<file path="src/rtl/ias_pkg.sv">
// Shared types for the IAS datapath registers.
// Word width and the per-edge action selected by the control inputs.
package ias_pkg;

    localparam int IAS_WORD_W = 8;

    typedef logic [IAS_WORD_W-1:0] ias_word_t;

    typedef enum logic [1:0] {
        OP_HOLD,
        OP_INC,
        OP_LOAD,
        OP_CLEAR
    } ias_op_t;

    // clear beats load beats inc; rst is handled at the flop itself
    function automatic ias_op_t ias_sel_op(
        input logic clear,
        input logic load,
        input logic inc
    );
        ias_op_t op;
        if (clear) begin
            op = OP_CLEAR;
        end else if (load) begin
            op = OP_LOAD;
        end else if (inc) begin
            op = OP_INC;
        end else begin
            op = OP_HOLD;
        end
        return op;
    endfunction

endpackage

</file>
<file path="src/rtl/ias_register.sv">
// General-purpose IAS register: load, clear, increment with wrap pulse.
// Outputs come straight from flops; one-cycle latency on every control.
module ias_register
    import ias_pkg::*;
#(
    parameter int              WIDTH       = IAS_WORD_W,
    parameter logic [WIDTH-1:0] RESET_VALUE = '0
) (
    input  logic             clk,
    input  logic             rst,
    input  logic             load,
    input  logic             clear,
    input  logic             inc,
    input  logic [WIDTH-1:0] data_in,
    output logic [WIDTH-1:0] data_out,
    output logic             wrap
);

    logic [WIDTH-1:0] data_q;
    logic [WIDTH-1:0] data_d;
    logic             wrap_q;
    logic             wrap_d;
    ias_op_t          op;

    always_comb begin
        op     = ias_sel_op(clear, load, inc);
        data_d = data_q;
        wrap_d = 1'b0;
        unique case (op)
            OP_CLEAR: data_d = '0;
            OP_LOAD:  data_d = data_in;
            OP_INC: begin
                data_d = data_q + WIDTH'(1);
                wrap_d = &data_q;
            end
            OP_HOLD:  data_d = data_q;
        endcase
    end

    always_ff @(posedge clk) begin
        if (rst) begin
            data_q <= RESET_VALUE;
            wrap_q <= 1'b0;
        end else begin
            data_q <= data_d;
            wrap_q <= wrap_d;
        end
    end

    assign data_out = data_q;
    assign wrap     = wrap_q;

    // a wrap pulse can only follow an all-ones increment
    always @(posedge clk) begin
        if (wrap_q) begin
            assert (data_q == '0);
        end
    end

endmodule

</file>
<file path="config.mk">
export PLATFORM = ihp-sg13g2
export DESIGN_NAME = ias_register
export DESIGN_NICKNAME = d
export VERILOG_FILES = /design/src/rtl/ias_pkg.sv /design/src/rtl/ias_register.sv
export SDC_FILE = /design/constraint.sdc
export NUM_CORES = 1
export LEC_CHECK = 0
export BUFFER_PORTS_ARGS = -buffer_cell sg13g2_buf_2
export CORE_AREA = 18 18 81 84
export DETAILED_ROUTE_END_ITERATION = 8
export DIE_AREA = 0 0 99 102
export GPL_TIMING_DRIVEN = 0
export PLACE_DENSITY = 0.47
export SLEW_MARGIN = 20
export SYNTH_ARGS = -nofsm -noshare
export SYNTH_HDL_FRONTEND = slang
export SYNTH_SLANG_ARGS = --single-unit
</file>
<file path="constraint.sdc">
create_clock -name clk -period 2.1 [get_ports clk]
set_clock_uncertainty 0.2 [all_clocks]
set_input_delay 0.21 -clock clk [delete_from_list [all_inputs] [get_ports clk]]
set_output_delay 0.21 -clock clk [all_outputs]
set_load 0.03 [all_outputs]
</file>
==> results of run 1 <==
[layout by cell type (no fill, tap or decap)]
| cell type | instances |
|---|---|
| nor2b_1 | 2 |
| and2_1 | 1 |
| buf_2 | 23 |
| nor4_1 | 1 |
| mux2_1 | 1 |
| or4_1 | 1 |
| nor3_1 | 4 |
| a21oi_1 | 3 |
| a221oi_1 | 2 |
| nand4_1 | 3 |
| dfrbpq_1 | 9 |
| nand2b_1 | 2 |
| a22oi_1 | 2 |
| nand2_1 | 9 |
| or2_1 | 1 |
| inv_1 | 5 |
| buf_1 | 4 |
| xor2_1 | 1 |
| nand3b_1 | 1 |
| nor2_1 | 8 |
| and4_2 | 1 |
| nand3_1 | 5 |
| tiehi | 9 |
| o21ai_1 | 9 |
[power by group through the flow]
stage	clock network, mW	registers (mW)	logic, mW
6_report	0.0707	0.239	0.0380
5_1_grt	0.0827	0.238	0.0427
4_1_cts	0.0750	0.238	0.0383
3_5_place_dp	0	0.243	0.0380
3_3_place_gp	0	0.243	0.0372
2_1_floorplan	0	0.246	0.0169
[tightest hold or removal path, cell delays in order]
cell	delay (ns)
buf_2	0.06
nand2_1	0.04
a21oi_1	0.05
[routing by layer]
| metal | vias up | track usage (%) |
|---|---|---|
| Metal5 | - | 0 |
| Metal3 | 4 | 5.24 |
| Metal1 | 326 | - |
| Metal2 | 258 | 8.70 |
| Metal4 | 0 | 0 |
[metrics by stage]
step                      std cells  utilization, %
after global placement          101            31.5
after floorplan                  81               -
after detailed placement        103            31.9
final                           107            32.7
after CTS                       107            32.7
after global routing            107            32.7
[how the worst min path moves through the flow]
| stage | to | slack (ns) | cells past startpoint |
|---|---|---|---|
| 2_1_floorplan | data_out[0]$_SDFFE_PP0N_ | 0.11 | 2 |
| 3_3_place_gp | wrap$_SDFF_PP0_ | 0.11 | 2 |
| 3_5_place_dp | wrap$_SDFF_PP0_ | 0.11 | 2 |
| 4_1_cts | data_out[6]$_SDFFE_PP0N_ | 0.01 | 3 |
| 5_1_grt | data_out[6]$_SDFFE_PP0N_ | 0.01 | 3 |
| 6_report | data_out[0]$_SDFFE_PP0N_ | 0.02 | 3 |
[layout make-up]
type | count | area share, %
inverters | 4 | 1.66
clock inverters | 1 | 0.416
plain buffers | 2 | 1.11
clock buffers | 3 | 2.08
flip-flops and latches | 9 | 33.7
tie cells | 9 | 4.99
repair buffers | 22 | 15.0
multi-input cells | 57 | 41.1
[logic make-up after synthesis]
kind of cell              Yosys count  share of synthesized area (%)
xor gates and xnor gates            1                           1.42
DFF                                 9                           43.1
buffers and inverters               6                           3.55
other                               1                          0.709
and+or+nand+nor                    39                           33.9
muxes                               1                           1.77
AOI/OAI and AO/OA                  16                           15.6
[sequential cells by signal, summed over array words and instances (netlist names)]
register	flops
data_out	8
wrap	1
==> flow_summary.json, run 1 <==
{
  "dp_slack_ns": 0.791,
  "core_area_um2": 4010,
  "status": "completed",
  "htreeDepth": 1,
  "area_growth_pct": 28.0,
  "hold_ws_ns": 0.0221,
  "drt_wl_total_um": 2320,
  "n_antenna_cell": 0,
  "metal4_length_um": 13,
  "crit_end": "data_out[7]$_SDFFE_PP0N_",
  "drt_first_iter_violations": 96,
  "register_area_um2": 441,
  "r2r-end": "data_out[7]$_SDFFE_PP0N_",
  "crit_path_max_fanout": 8,
  "nets": 121,
  "p_leak_nw": 169,
  "holdBufCountCts": 0,
  "cpLargestDelayFamily": "simple AND/OR/NAND/NOR gates",
  "critical_path_buf_inv_count": 0,
  "die_area_um2": 10100,
  "synth_area_um2": 1020,
  "drive_above_1_share_pct": 22.4,
  "power_uw": 348,
  "setup_ws_ns": 0.818,
  "cts_sinks": 9,
  "worstMarginPinSlew_ns": 0.365,
  "path_depth": 4,
  "drv_fanout": 0,
  "min_period_ns": 1.28,
  "ys_top_cells_by_count": "dfrbpq_1 (9), nand2_1 (9), o21ai_1 (9)",
  "gp_congestion": 0.458,
  "regToRegStartpoint": "data_out[0]$_SDFFE_PP0N_",
  "wl_metal2_um": 1240,
  "pin_count": 22,
  "clk_pin_slew_ns": 0.06,
  "grt_usage_pct": 3.40,
  "clock_tree.buffer_depth": 2,
  "r2r_slack_ns": 0.82,
  "power_density_nw_per_um2": 265,
  "grt_remaining_overflow": 0,
  "power.share.switching_pct": 19.4,
  "clock_power_share_pct": 20.3,
  "row_count": 17,
  "final_area_um2": 1310,
  "reg2reg_depth": 4,
  "final.setup.tns_ns": 0,
  "dr.max_layer_used": "Metal4",
  "min_period_over_period_pct": 61.0,
  "port_buffers": 20,
  "hold_violations": 0,
  "synth-main-ff-cell": "dfrbpq_1",
  "multiInputGateArea_um2": 539,
  "drc": 0,
  "place_hpwl_um": 1870,
  "numCtsBuffers": 3,
  "fmax_ghz": 0.780,
  "cts_tree": "built",
  "min_path_type": "primary input to register",
  "critPathSlowestCell": "dfrbpq_1",
  "cpPeakStageDelay_ns": 0.28,
  "min_from": "data_in[0]",
  "rsz0062_at_grt": "no",
  "crit_required_ns": 1.94,
  "cts_resized": 0,
  "grt_pass1_vias": 563,
  "peakVddDrop_uv": 2390,
  "die_h_um": 102,
  "die_w_um": 99,
  "clk_latency_ns": 0.16,
  "seq_area_frac_synth_pct": 43.1,
  "seq_power_share_pct": 68.7,
  "setup_viol": 0,
  "worst_setup_path_start_kind": "register",
  "ys_ff_latch": 9,
  "slew_headroom_pct": 85.4,
  "synth_area_leaders": "dfrbpq_1 (43%), o21ai_1 (8.0%), nand2_1 (6.4%), nor2_1 (5.7%), nand3_1 (4.4%)",
  "dr_wl_metal3_um": 1060,
  "report.final.slew_viol_count": 0,
  "placed_cell_area_um2": 1280,
  "synth.top_cell.area_share_pct": 43.1,
  "critPathCaptureType": "register",
  "avgSynthCellArea_um2": 14.0,
  "grt_max_degree": 9,
  "ys_types": 23,
  "taps": 0,
  "routedWlPerCell_um": 21.7,
  "synth_area_leader_cell": "dfrbpq_1",
  "vias": 588,
  "critPathArrivalTime_ns": 1.12,
  "p_switching_uw": 67.4,
  "cp_cell_sequence": "and4_2 > nand4_1 > or4_1 > nand3_1",
  "viasPerCell": 5.50,
  "ant_nets": 0,
  "grt_first_pass_wirelength_um": 3670,
  "start_util_pct": 25.5,
  "cts_setup_buffers": 0,
  "fill_cells": 292,
  "syn_inst": 73,
  "grt_antenna_before_repair": 0,
  "combPwrFrac_pct": 10.9,
  "critical_path_class": "register to register",
  "max_cap_viol_count": 0,
  "cts_root_buf": "buf_2",
  "drtPass1Iterations": 4,
  "ys.warnings.count": 1,
  "p_int_uw": 280,
  "critPathLaunch": "data_out[0]$_SDFFE_PP0N_"
}
(Power assumes the default switching activity.)
==> run 2, diff against run 1 <==
--- a/config.mk
+++ b/config.mk
@@ -5,12 +5,13 @@
 export SDC_FILE = /design/constraint.sdc
 export NUM_CORES = 1
 export LEC_CHECK = 0
+export ABC_AREA = 1
 export BUFFER_PORTS_ARGS = -buffer_cell sg13g2_buf_2
 export CORE_AREA = 18 18 81 84
 export DETAILED_ROUTE_END_ITERATION = 8
 export DIE_AREA = 0 0 99 102
 export GPL_TIMING_DRIVEN = 0
-export PLACE_DENSITY = 0.47
+export PLACE_DENSITY = 0.45
 export SLEW_MARGIN = 20
 export SYNTH_ARGS = -nofsm -noshare
 export SYNTH_HDL_FRONTEND = slang
==> constraint.sdc (replaced) <==
create_clock -name clk -period 1.2 [get_ports clk]
set_clock_uncertainty 0.2 [all_clocks]
set_input_delay 0.12 -clock clk [delete_from_list [all_inputs] [get_ports clk]]
set_output_delay 0.12 -clock clk [all_outputs]
set_load 0.03 [all_outputs]
==> flow_summary.json, run 2 <==
{
  "min_path_type": "primary input to register",
  "clock_tree.buffer_depth": 2,
  "peakVddDrop_uv": 2750,
  "nets": 140,
  "ys_types": 19,
  "die_area_um2": 10100,
  "largest_register_ffs": 8,
  "critPathArrivalTime_ns": 1.01,
  "p_leak_nw": 154,
  "worst_setup_path_start_kind": "register",
  "slew_headroom_pct": 85.2,
  "critPathCaptureType": "register",
  "synth_area_um2": 947,
  "fmax_ghz": 0.856,
  "r2r-end": "data_out[6]$_SDFFE_PP0N_",
  "grt_usage_pct": 3.57,
  "cts_tree": "built",
  "critPathLaunch": "data_out[2]$_SDFFE_PP0N_",
  "die_w_um": 99,
  "synth_comb_area_leader": "simple AND/OR/NAND/NOR gates",
  "synth_area_leader_cell": "dfrbpq_1",
  "synth_most_common_cell": "a21oi_1",
  "taps": 0,
  "worstMarginPinSlew_ns": 0.371,
  "max_cap_viol_count": 0,
  "hold_ws_ns": 0.0179,
  "syn_inst": 64,
  "htreeDepth": 1,
  "routedWlPerCell_um": 20.6,
  "utilization_pct": 39.0,
  "synth-main-ff-cell": "dfrbpq_1",
  "synth_compound_area_share_pct": 22.8,
  "ys_ff_latch": 9,
  "seq_power_share_pct": 65.0,
  "ys_top_cells_by_count": "a21oi_1 (13), dfrbpq_1 (9), nand3_1 (7)",
  "critical_path_buf_inv_count": 1,
  "grt_pass1_vias": 619,
  "rsz0062_at_grt": "yes",
  "cpLargestDelayFamily": "simple AND/OR/NAND/NOR gates",
  "crit_required_ns": 1.04,
  "cp_cell_sequence": "nand3_1 > nor3_2 > buf_1 > nand2_2 > nand2b_1 > nand3_1 > a21oi_1",
  "drive_above_1_share_pct": 29.4,
  "hold_violations": 0,
  "cts_root_buf": "buf_2",
  "setup_ws_ns": 0.0313,
  "ant_nets": 0,
  "cts_sinks": 9,
  "final_area_um2": 1560,
  "setup_viol": 0,
  "core_area_um2": 4010,
  "reg2reg_depth": 7,
  "report.final.slew_viol_count": 0,
  "avgSynthCellArea_um2": 14.8,
  "power_density_nw_per_um2": 424,
  "drt_first_iter_violations": 36,
  "path_depth": 7,
  "synth_xor_area_share_pct": 1.53,
  "drtPass1Iterations": 3,
  "n_antenna_cell": 0,
  "status": "completed",
  "final_common_cell": "buf_2",
  "synthMuxAreaShare_pct": 0,
  "start_util_pct": 23.6,
  "min_period_over_period_pct": 97.4,
  "drt_wl_total_um": 2590,
  "grt_remaining_overflow": 0,
  "synth-simple-area-share_pct": 23.4,
  "port_buffers": 21,
  "gp_congestion": 0.490,
  "clk_pin_slew_ns": 0.06,
  "numCtsBuffers": 3,
  "grt_antenna_before_repair": 0,
  "p_int_uw": 531,
  "area_growth_pct": 64.9,
  "regToRegStartpoint": "data_out[2]$_SDFFE_PP0N_",
  "layout_common_cells": "buf_2 (25), buf_1 (17), a21oi_1 (13), dlygate4sd3_1 (11), tiehi (9)",
  "grt_max_degree": 9,
  "crit_end": "data_out[6]$_SDFFE_PP0N_",
  "clock_power_share_pct": 17.9,
  "seq_area_frac_synth_pct": 46.6,
  "synth.top_cell.area_share_pct": 46.6,
  "dp_slack_ns": -0.123,
  "clk_latency_ns": 0.16,
  "synth_area_leaders": "dfrbpq_1 (47%), a21oi_1 (12%), nand3_1 (6.7%), o21ai_1 (5.7%), a221oi_1 (4.6%)",
  "grt_first_pass_wirelength_um": 3830,
  "cpPeakStageDelay_ns": 0.20,
  "pin_count": 22,
  "placed_cell_area_um2": 1210,
  "wl_metal2_um": 1500,
  "p_switching_uw": 130,
  "dr_wl_metal3_um": 1070,
  "crit_path_max_fanout": 4,
  "metal4_length_um": 25,
  "die_h_um": 102,
  "power_uw": 662,
  "drc": 0,
  "critPathMostFrequentCell": "nand3_1",
  "vias": 604,
  "combPwrFrac_pct": 17.1,
  "critical_path_class": "register to register",
  "r2r_slack_ns": 0.03,
  "critPathSlowestCell": "dfrbpq_2",
  "min_period_ns": 1.17,
  "row_count": 17,
  "power.share.switching_pct": 19.7,
  "viasPerCell": 4.79,
  "ys.warnings.count": 1,
  "drv_fanout": 0,
  "place_hpwl_um": 1740
}
-- run 2: cells by family after synthesis --
kind of cell           count (synthesis)
flip-flops                             9
AO/OA/AOI/OAI                         22
AND/OR/NAND/NOR                       23
XOR/XNOR                               1
other                                  1
buffers and inverters                  8
-- run 2: final cells by class --
class	instances	area, µm²
Sequential cell	9	446
Clock inverter	1	5.44
Timing Repair Buffer	50	503
Fill cell	298	2450
Tie cell	9	65.3
Multi-Input combinational cell	46	466
Inverter	8	49.0
Clock buffer	3	27.2
-- run 2: how the worst min path moves through the flow --
stage | slack [ns] | to | startpoint | cells past startpoint
final | 0.02 | wrap$_SDFF_PP0_ | load | 4
after global routing | 0.02 | wrap$_SDFF_PP0_ | load | 4
after CTS | 0.03 | data_out[4]$_SDFFE_PP0N_ | clear | 4
after detailed placement | 0.07 | data_out[3]$_SDFFE_PP0N_ | rst | 2
after global placement | 0.07 | data_out[3]$_SDFFE_PP0N_ | rst | 2
after floorplan | -0.02 | data_out[0]$_SDFFE_PP0N_ | rst | 1
-- run 2: through the flow --
step / TNS, ns / instances
after CTS: 0 / 116
after global placement: -0.368 / 93
after floorplan: 0 / 72
final: 0 / 126
after detailed placement: -0.803 / 94
after global routing: -0.167 / 126
-- run 2: layer usage --
metal / part of all wire [%] / track usage [%]
Metal2: 58 / 8.70
Metal3: 41 / 5.83
Metal4: 0.96 / 0
Metal5: 0 / 0
-- run 2: timing repair --
item / CTS / global route
setup buffers: 7 / 10
endpoints found under the setup margin: 3 / 7
hold buffers: 11 / 0
endpoints found under the hold margin: 9 / 0
pin swaps: 3 / 7
gates resized for setup: 1 / 4
-- run 2: power groups by stage --
| stage | Clock (mW) | Combinational, mW | Sequential (mW) |
|---|---|---|---|
| after floorplan | 0 | 0.0336 | 0.451 |
| after global placement | 0 | 0.0810 | 0.439 |
| after detailed placement | 0 | 0.0814 | 0.440 |
| after CTS | 0.125 | 0.109 | 0.430 |
| after global routing | 0.135 | 0.125 | 0.431 |
| final | 0.118 | 0.113 | 0.430 |
-- run 2: worst min-delay path, delay by kind of cell --
kind / cells / cell delay [ns]
buffers and inverters: 2 / 0.11
and+or+nand+nor: 2 / 0.10
==> run 3, diff against run 2 <==
--- a/config.mk
+++ b/config.mk
@@ -11,7 +11,7 @@
 export DETAILED_ROUTE_END_ITERATION = 8
 export DIE_AREA = 0 0 99 102
 export GPL_TIMING_DRIVEN = 0
-export PLACE_DENSITY = 0.45
+export PLACE_DENSITY = 0.47
 export SLEW_MARGIN = 20
 export SYNTH_ARGS = -nofsm -noshare
 export SYNTH_HDL_FRONTEND = slang
==> constraint.sdc (replaced) <==
create_clock -name clk -period 1 [get_ports clk]
set_clock_uncertainty 0.2 [all_clocks]
set_input_delay 0.1 -clock clk [delete_from_list [all_inputs] [get_ports clk]]
set_output_delay 0.1 -clock clk [all_outputs]
set_load 0.03 [all_outputs]
==> flow_summary.json, run 3 (synthesis results as in run 2) <==
{
  "hold_ws_ns": -0.0260,
  "cpLargestDelayFamily": "simple AND/OR/NAND/NOR gates",
  "p_switching_uw": 161,
  "cts_sinks": 9,
  "clock_tree.buffer_depth": 2,
  "die_area_um2": 10100,
  "power_density_nw_per_um2": 518,
  "grt_pass1_vias": 654,
  "grt_usage_pct": 3.78,
  "critical_path_buf_inv_count": 1,
  "drive_above_1_share_pct": 35.0,
  "layout_common_cells": "buf_2 (25), a21oi_1 (13), dlygate4sd3_1 (11), buf_1 (10), tiehi (9)",
  "gp_congestion": 0.484,
  "drc": 0,
  "routedWlPerCell_um": 21.0,
  "worstMarginPinSlew_ns": 0.360,
  "p_leak_nw": 160,
  "crit_end": "data_out[6]$_SDFFE_PP0N_",
  "slew_headroom_pct": 85.6,
  "taps": 0,
  "final_common_cell": "buf_2",
  "pin_count": 22,
  "critPathCaptureType": "register",
  "htreeDepth": 1,
  "critPathArrivalTime_ns": 1.06,
  "crit_required_ns": 0.84,
  "min_period_ns": 1.22,
  "violations": "negative hold slack, negative setup slack",
  "core_area_um2": 4010,
  "seq_power_share_pct": 64.8,
  "power_uw": 797,
  "reg2reg_depth": 7,
  "report.final.slew_viol_count": 0,
  "grt_antenna_before_repair": 0,
  "drv_fanout": 0,
  "grt_first_pass_wirelength_um": 4090,
  "cts_root_buf": "buf_2",
  "r2r-end": "data_out[6]$_SDFFE_PP0N_",
  "regToRegStartpoint": "data_out[2]$_SDFFE_PP0N_",
  "drt_first_iter_violations": 24,
  "peakVddDrop_uv": 2560,
  "cp_cell_sequence": "nand3_1 > nor3_2 > buf_1 > nand2_2 > nand2b_1 > nand3_1 > a21oi_1",
  "min_path_type": "primary input to register",
  "numCtsBuffers": 3,
  "drt_wl_total_um": 2520,
  "clk_pin_slew_ns": 0.06,
  "cpPeakStageDelay_ns": 0.20,
  "r2r_slack_ns": -0.22,
  "holdBufCountCts": 11,
  "path_depth": 7,
  "critPathLaunch": "data_out[2]$_SDFFE_PP0N_",
  "hold_violations": 1,
  "worst_setup_path_start_kind": "register",
  "die_w_um": 99,
  "rsz0062_at_grt": "yes",
  "grt_remaining_overflow": 0,
  "setup_ws_ns": -0.216,
  "vias": 604,
  "p_int_uw": 636,
  "area_growth_pct": 62.5,
  "start_util_pct": 23.6,
  "ant_nets": 0,
  "clock_power_share_pct": 18.3,
  "port_buffers": 21,
  "grt_max_degree": 9,
  "critPathMostFrequentCell": "nand3_1",
  "nets": 134,
  "critical_path_class": "register to register",
  "viasPerCell": 5.03,
  "max_cap_viol_count": 0,
  "min_period_over_period_pct": 122,
  "fmax_ghz": 0.822,
  "crit_path_max_fanout": 4,
  "place_hpwl_um": 1760,
  "combPwrFrac_pct": 16.9,
  "row_count": 17,
  "largest_register_ffs": 8,
  "drtPass1Iterations": 4,
  "cts_tree": "built",
  "status": "finished, violations left",
  "n_antenna_cell": 0,
  "setup_viol": 6,
  "clk_latency_ns": 0.16,
  "die_h_um": 102,
  "power.share.switching_pct": 20.2,
  "critPathSlowestCell": "dfrbpq_2"
}
==> run 3: per-layer routing <==
layer / GRT usage [%] / wire length [µm] / up-vias
Metal5: 0 / 0 / -
Metal4: 0 / 27 / 0
Metal3: 6.47 / 1160 / 6
Metal2: 8.84 / 1340 / 259
Metal1: - / - / 339
==> run 3: worst min-delay path by stage <==
stage | start | endpoint | depth (start not counted)
3_3_place_gp | rst | data_out[3]$_SDFFE_PP0N_ | 2
4_1_cts | inc | data_out[1]$_SDFFE_PP0N_ | 4
5_1_grt | inc | data_out[1]$_SDFFE_PP0N_ | 4
2_1_floorplan | rst | data_out[0]$_SDFFE_PP0N_ | 1
6_report | inc | data_out[1]$_SDFFE_PP0N_ | 4
3_5_place_dp | rst | data_out[3]$_SDFFE_PP0N_ | 2
==> run 3: tightest hold or removal path, cell delays in order <==
cell	delay, ns
buf_2	0.06
nor2_2	0.04
a221oi_1	0.06
nor2_1	0.04
==> run 3: stage by stage <==
stage / util [%] / cell area [µm²] / TNS [ns] / setup slack [ns] / instances
2_1_floorplan: - / 1010 / -0.420 / -0.142 / 72
3_3_place_gp: 30.0 / 1200 / -1.98 / -0.248 / 93
3_5_place_dp: 30.1 / 1210 / -2.43 / -0.297 / 94
4_1_cts: 37.5 / 1500 / -0.757 / -0.169 / 118
5_1_grt: 38.4 / 1540 / -1.47 / -0.287 / 120
6_report: 38.4 / 1540 / -0.750 / -0.216 / 120
==> run 3: final cells by class <==
type / instances / area (µm²)
flip-flops and latches: 9 / 446
clock inverters: 1 / 5.44
tie cells: 9 / 65.3
multi-input cells: 46 / 466
clock buffers: 3 / 27.2
fillers: 278 / 2470
repair buffers: 44 / 475
inverters: 8 / 52.6
==> run 3: what timing repair did <==
action	4_1_cts	5_1_grt
pin swaps	8	5
cloned	0	0
hold endpoints to repair	9	1
endpoints found under the setup margin	9	8
gates resized for setup	7	4
setup buffers	9	3
==> run 3: power by group through the flow <==
stage                     Sequential, mW  Combinational [mW]  Clock (mW)
after detailed placement           0.528              0.0980           0
after global routing               0.517               0.149       0.169
after CTS                          0.516               0.134       0.152
final                              0.516               0.135       0.146
after floorplan                    0.542              0.0404           0
after global placement             0.527              0.0971           0
